`config.mk`:
```
export PLATFORM = ihp-sg13g2
export DESIGN_NAME = stepdir_monitor
export DESIGN_NICKNAME = d
export VERILOG_FILES = /design/src/rtl/stepdir_monitor.sv
export SDC_FILE = /design/constraint.sdc
export NUM_CORES = 1
export LEC_CHECK = 0
export ABC_CLOCK_PERIOD_IN_PS = 1500
export CORE_AREA = 18 18 135 138
export DETAILED_ROUTE_END_ITERATION = 8
export DIE_AREA = 0 0 153 156
export DONT_BUFFER_PORTS = 1
export MAX_ROUTING_LAYER = Metal4
export PLACE_DENSITY = 0.8
export SETUP_SLACK_MARGIN = 0.4
export SLEW_MARGIN = 30
export SYNTH_ARGS = -nofsm -noshare
export SYNTH_HDL_FRONTEND = slang
export SYNTH_SLANG_ARGS = --single-unit
```
`constraint.sdc`:
```
create_clock -name clk -period 1.5 [get_ports clk]
set_input_delay 0.375 -clock clk [delete_from_list [all_inputs] [get_ports clk]]
set_output_delay 0.375 -clock clk [all_outputs]
set_load 0.03 [all_outputs]
```
`src/rtl/stepdir_monitor.sv`:
```
// Step/dir monitor: rebuilds position from step rises and
// flags pulse and dir timing that breaks steptime/dirtime.
module stepdir_monitor #(
  parameter int W  = 20,
  parameter int TW = 8
) (
  input  logic          clk,
  input  logic          reset,
  input  logic          step,
  input  logic          dir,
  input  logic [TW-1:0] steptime,
  input  logic [TW-1:0] dirtime,
  input  logic          latch,
  input  logic          clr_err,
  output logic [W-1:0]  pos,
  output logic [W-1:0]  pos_latched,
  output logic          err_high,
  output logic          err_low,
  output logic          err_setup,
  output logic          err_hold,
  output logic          err_any
);

  localparam logic [TW-1:0] SAT  = '1;
  localparam logic [TW-1:0] CONE = {{(TW-1){1'b0}}, 1'b1};
  localparam logic [W-1:0]  PONE = {{(W-1){1'b0}}, 1'b1};

  logic          sp;
  logic          dp;
  logic [TW-1:0] hi_cnt;
  logic [TW-1:0] lo_cnt;
  logic [TW-1:0] dir_cnt;

  logic          rise;
  logic          fall;
  logic          dchg;
  logic [TW-1:0] dage;
  logic          v_low;
  logic          v_high;
  logic          v_setup;
  logic          v_hold;
  logic [W-1:0]  pos_nxt;

  function automatic logic [TW-1:0] sat_inc(
    input logic [TW-1:0] v
  );
    return (v == SAT) ? v : v + CONE;
  endfunction

  always_comb begin
    rise    = step & ~sp;
    fall    = ~step & sp;
    dchg    = dir ^ dp;
    dage    = dchg ? '0 : dir_cnt;
    v_low   = rise & (lo_cnt < steptime);
    v_setup = rise & (dage < dirtime);
    v_high  = fall & (hi_cnt < steptime);
    // a dir edge landing on the rise is a setup fault only
    v_hold  = dchg & ~rise &
              (sp | (lo_cnt < dirtime));
    pos_nxt = pos;
    if (rise)
      pos_nxt = dir ? pos + PONE : pos - PONE;
  end

  always_ff @(posedge clk) begin
    if (reset) begin
      sp          <= 1'b0;
      dp          <= 1'b0;
      hi_cnt      <= SAT;
      lo_cnt      <= SAT;
      dir_cnt     <= SAT;
      pos         <= '0;
      pos_latched <= '0;
      err_high    <= 1'b0;
      err_low     <= 1'b0;
      err_setup   <= 1'b0;
      err_hold    <= 1'b0;
      err_any     <= 1'b0;
    end else begin
      sp      <= step;
      dp      <= dir;
      hi_cnt  <= step ? sat_inc(hi_cnt) : '0;
      lo_cnt  <= step ? '0 : sat_inc(lo_cnt);
      dir_cnt <= dchg ? CONE : sat_inc(dir_cnt);
      pos     <= pos_nxt;
      if (latch)
        pos_latched <= pos_nxt;
      err_high  <= v_high  | (err_high  & ~clr_err);
      err_low   <= v_low   | (err_low   & ~clr_err);
      err_setup <= v_setup | (err_setup & ~clr_err);
      err_hold  <= v_hold  | (err_hold  & ~clr_err);
      err_any   <= err_high | err_low |
                   err_setup | err_hold;
    end
  end

endmodule

```
# == After elaboration in Yosys (flattened, before gate mapping) ==
# Cells that the tools add are included.
# W data, S select, Z words.
# classes
add_sub_neg,5
n_eq_ne,6
mux,9
n_lt_le_gt_ge,4
n_reduce_logical,1
bitwise_logic,24
# op_table
op,n
$mux W8,7
$mux W20,2
$lt A8 B8 Y1,4
$add A8 B1 Y8 const B,3
$eq A8 B8 Y1 const B,3
$add A20 B1 Y20 const B,1
$sub A20 B1 Y20 const B,1
$and A1 B1 Y1,11
$or A1 B1 Y1,8
$ne A2 B2 Y1 const B,3
$not A1 Y1,4
$reduce_or A2 Y1,1
$xor A1 B1 Y1,1
# totals
reg_bits,71
wordCells,62
out_inout_bits,45
inputBits,22

# == Longest topological paths before layout ==
# logic_depth
word_depth,6
depth_mapped,9

# == Worst setup path after synthesis ==
# Ideal clock, no wire load.
# synth_path
path_kind,input to register
from,in dir
to,reg pos_latched[19]
setup_ns,0.128
path_slack_ns,-0.014
arrival_time_ns,1.386
path_stages,7
path_cell_list,buf_2 nand3_1 or4_1 or4_1 o21ai_1 mux2_1 o21ai_1
# synth_via
elab_chain_len,2
# synth_lines
element,line,source
"start, declared",10,"input logic dir,"
$mux W20,63,pos_nxt = dir ? pos + PONE : pos - PONE;
$mux W20,62,if (rise)
"end signal, assigned",88,pos_latched <= pos_nxt;
"end, declared",16,"output logic [W-1:0] pos_latched,"
# No other way between the ends.
# A chain may end at the register's enable or synchronous reset.

# == Worst setup path in the final report ==
# layout_path
from,reg pos[5]
to,reg pos[16]
# layout_via
elab_chain_len,3
word_cells_on_any_way,4
# layout_lines
element,line,source
"start, declared",15,"output logic [W-1:0] pos,"
"start signal, assigned",86,pos <= pos_nxt;
$sub A20 B1 Y20 or $add A20 B1 Y20 (tied branches),63,
$mux W20 (*),63,
$mux W20 (*),62,
# Mark *: on every way between the ends. The rest lies on a longest branch, timed or not.

==> reports/summary.log <==
qor: outcome.run_status finished with violations
qor: outcome.failed_checks fanout limit, setup timing
qor: logic_synthesis.netlist_area 7640 um^2
qor: grt.antenna_found_initial 0
qor: setup_path.worstReg2RegEnd pos[16]
qor: floorplanning.design.core.area 13700 um^2
qor: drt.initialDrtViolationCount 525
qor: grt.global_route.usage.total 0.134
qor: floorplanning.starting_density_of_the_core 0.559
qor: clocking.clk_pin_slew 0.04 ns
qor: finish.layout_commonest_cell sg13g2_buf_1
qor: clocking.clock_tree_from_tritoncts built
qor: place.placedInstanceArea 8140 um^2
qor: grt.grt_first_pass_wirelength 25.8 mm
qor: floorplanning.die_outline_area 23900 um^2
qor: place.place.port_buffers 0
qor: setup_path.timing.critical_path.cells nor3_2 > nand4_1 > buf_4 > nor4_2 > a21o_1 > nand2_2 > xor2_1 > nor2_1
qor: timing.fmaxAchievable 664 MHz
qor: timing.final.setup.tns -0.00496 ns
qor: finish.nNetsFinal 702
qor: finish.finish.instance_area 9700 um^2
qor: power.peakVddDrop 9.51 mV
qor: power.power.density_cell_area 541 nW/um^2
qor: setup_path.crit_path_start_kind register
qor: job.cap_viol_max_count 0
qor: logic_synthesis.yosysUniqueCellTypes 34
qor: timing.final-hold-violation-count 0
qor: drt.drt-wirelength-per-cell 26.6 um
qor: place.place_congestion 0.650
qor: setup_path.critical_path.slowest_cell sg13g2_dfrbpq_2
qor: floorplanning.die_width 153 um
qor: timing.post-route-worst-setup-slack -0.00496 ns
qor: power.p_leak 319 nW
qor: drt.detail-route-antenna-nets 0
qor: setup_path.family_of_cells_with_the_greatest_summed_delay_on_the_critical_path simple AND/OR/NAND/NOR gates
qor: clocking.clk_root_buffer_cell sg13g2_buf_4
qor: drt.drt_pass1_iterations 7
qor: clocking.clock_tree.htree_level_count 4
qor: logic_synthesis.synth-seq-area-share 0.455
qor: drt.route.vias.total 4311
qor: place.place_worst_setup_slack 0.0510 ns
qor: finish.diodes 0
qor: clocking.worst_skew_late_latency 0.33 ns
qor: floorplanning.nWellTaps 0
qor: clocking.holdBufCountCts 0
qor: logic_synthesis.post_synth.cell_area_avg 15.1 um^2
qor: finish.fin_util 0.709
qor: setup_path.path_max_fanout 5
qor: setup_path.worst_setup_path_endpoint pos[16]
qor: logic_synthesis.postSynthCellCount 506
qor: setup_path.critPathCaptureType register
qor: setup_path.worst_r2r_startpoint pos[5]
qor: floorplanning.fp-row-count 31
qor: finish.area_growth_syn_to_layout 26.9%
qor: drt.routed_via_density 6.28
qor: setup_path.critical_path_depth 8
qor: drt.detail_route.drc_violations 0
qor: grt.pin_count_of_the_biggest_net_entering_global_routing 50
qor: setup_path.reg2reg_depth 8
qor: grt.grt_pass1_vias 3881
qor: setup_path.crit_required 1.70 ns
qor: timing.slew_headroom 0.888
qor: logic_synthesis.post_synth_main_area_contributors sg13g2_dfrbpq_1 46%, sg13g2_nor2_1 6.5%, sg13g2_o21ai_1 5.9%
qor: setup_path.timing.critical_path.slowest_cell_delay 0.23 ns
qor: timing.layout_min_cycle_time 1.50 ns
qor: setup_path.setup.worst_path.class reg2reg
qor: floorplanning.io_pins 67
qor: grt.grt_overflow 0
qor: drt.routed_wl 18.3 mm
qor: clocking.sinks_on_the_clock_net 71
qor: logic_synthesis.synth-warning-count 1
qor: logic_synthesis.ys_ff_latch 71
qor: hold_path.timing.hold.worst.class in2reg
qor: setup_path.timing.reg2reg.setup_slack -0.005 ns
qor: clocking.clock_path_buffers 2
qor: place.dp_hpwl 11.6 mm
qor: floorplanning.chipHeight 156 um
qor: clocking.cts_made_buffers 17
qor: hold_path.worstHoldPathCells 1
qor: timing.post-route-period-util 1.00
qor: timing.max_slew.worst_pin.slew 0.280 ns
qor: setup_path.crit_arrival 1.71 ns
qor: setup_path.critPathBufInv 1
qor: timing.hold-worst-slack 0.101 ns
qor: setup_path.startpoint pos[5]
qor: timing.fin_skew 0.00402 ns
qor: timing.fanout_violations 1
qor: finish.layout-drive-gt1-share 0.179
qor: timing.finalMaxSlewViolations 0
qor: logic_synthesis.synth_top_area_cell sg13g2_dfrbpq_1
qor: finish.mostFrequentLayoutCells 79 x sg13g2_buf_1, 71 x sg13g2_tiehi, 61 x sg13g2_nor2_1
qor: logic_synthesis.synth_top_area_frac 0.455
qor: timing.rsz0062_at_grt yes
qor: timing.setup_viol 1
-- stage by stage --
step | cells | total power, mW
final | 687 | 5.25
after detailed placement | 583 | 3.58
after CTS | 656 | 5.05
after global routing | 687 | 5.45
after floorplan | 576 | 3.47
after global placement | 583 | 3.55
-- how the worst min path moves through the flow --
stage	slack, ns	from	to
floorplan	0.33	dir_cnt[7]	dir_cnt[6]
global placement	0.35	dir_cnt[7]	dir_cnt[6]
detailed placement	0.37	hi_cnt[7]	hi_cnt[7]
CTS	0.10	reset	err_any
global route	0.08	reset	err_any
finish	0.10	reset	err_any
-- flip-flops by register name (all words and copies together) (netlist names) --
name,cells
dir_cnt,8
pos,20
err_any,1
err_hold,1
err_low,1
sp,1
lo_cnt,8
err_setup,1
hi_cnt,8
dp,1
pos_latched,20
err_high,1
-- cell usage after synthesis (all sizes together) --
cell	instances
inv	24
a221oi	4
nand2b	14
tiehi	1
and3	6
xnor2	19
nor3	18
dfrbpq	71
or4	4
nor4	9
a21oi	36
a21o	10
nand3b	2
nand4	10
a22oi	7
nor2	68
nand3	23
and2	10
buf	32
and4	5
xor2	15
nor2b	16
o21ai	50
or3	4
nand2	41
or2	5
mux2	2
-- timing repair --
item	CTS	global route
gates cloned	0	0
setup buffers	47	31
setup endpoints to repair	65	71
resized for setup	55	63
pin swaps	42	58
-- area by class of cell --
class                      count  area, um^2
clock buffer                  17         392
timing repair buffer         117        1230
multi-input combinational    378        3850
tie                           71         515
sequential                    71        3530
inverter                      24         132
clock inverter                 9        49.0
fill                         599        3970
-- layer usage --
metal   up-vias  routed length (um)  global-route usage
Metal3      357                7480               0.138
Metal5        -                   0                   -
Metal4        0                2010             0.00532
Metal2     1893                8780               0.256
Metal1     2061                   -                   -
-- cells by family (layout without fill, tap and decap cells) --
group	count (synthesis)	count (layout)	share of synthesized area
buf+inv	56	167	0.0601
flops	71	71	0.455
compound gates	107	107	0.138
mux	2	2	0.00475
other cells	1	71	0.000950
xor+xnor	34	34	0.0646
simple gates	235	235	0.276
-- power breakdown --
part           switching (mW)  internal, mW
Clock                   0.537         0.821
Combinational           0.508         0.443
Sequential              0.178          2.76
Total                    1.22          4.02
(Power assumes the default switching activity.)
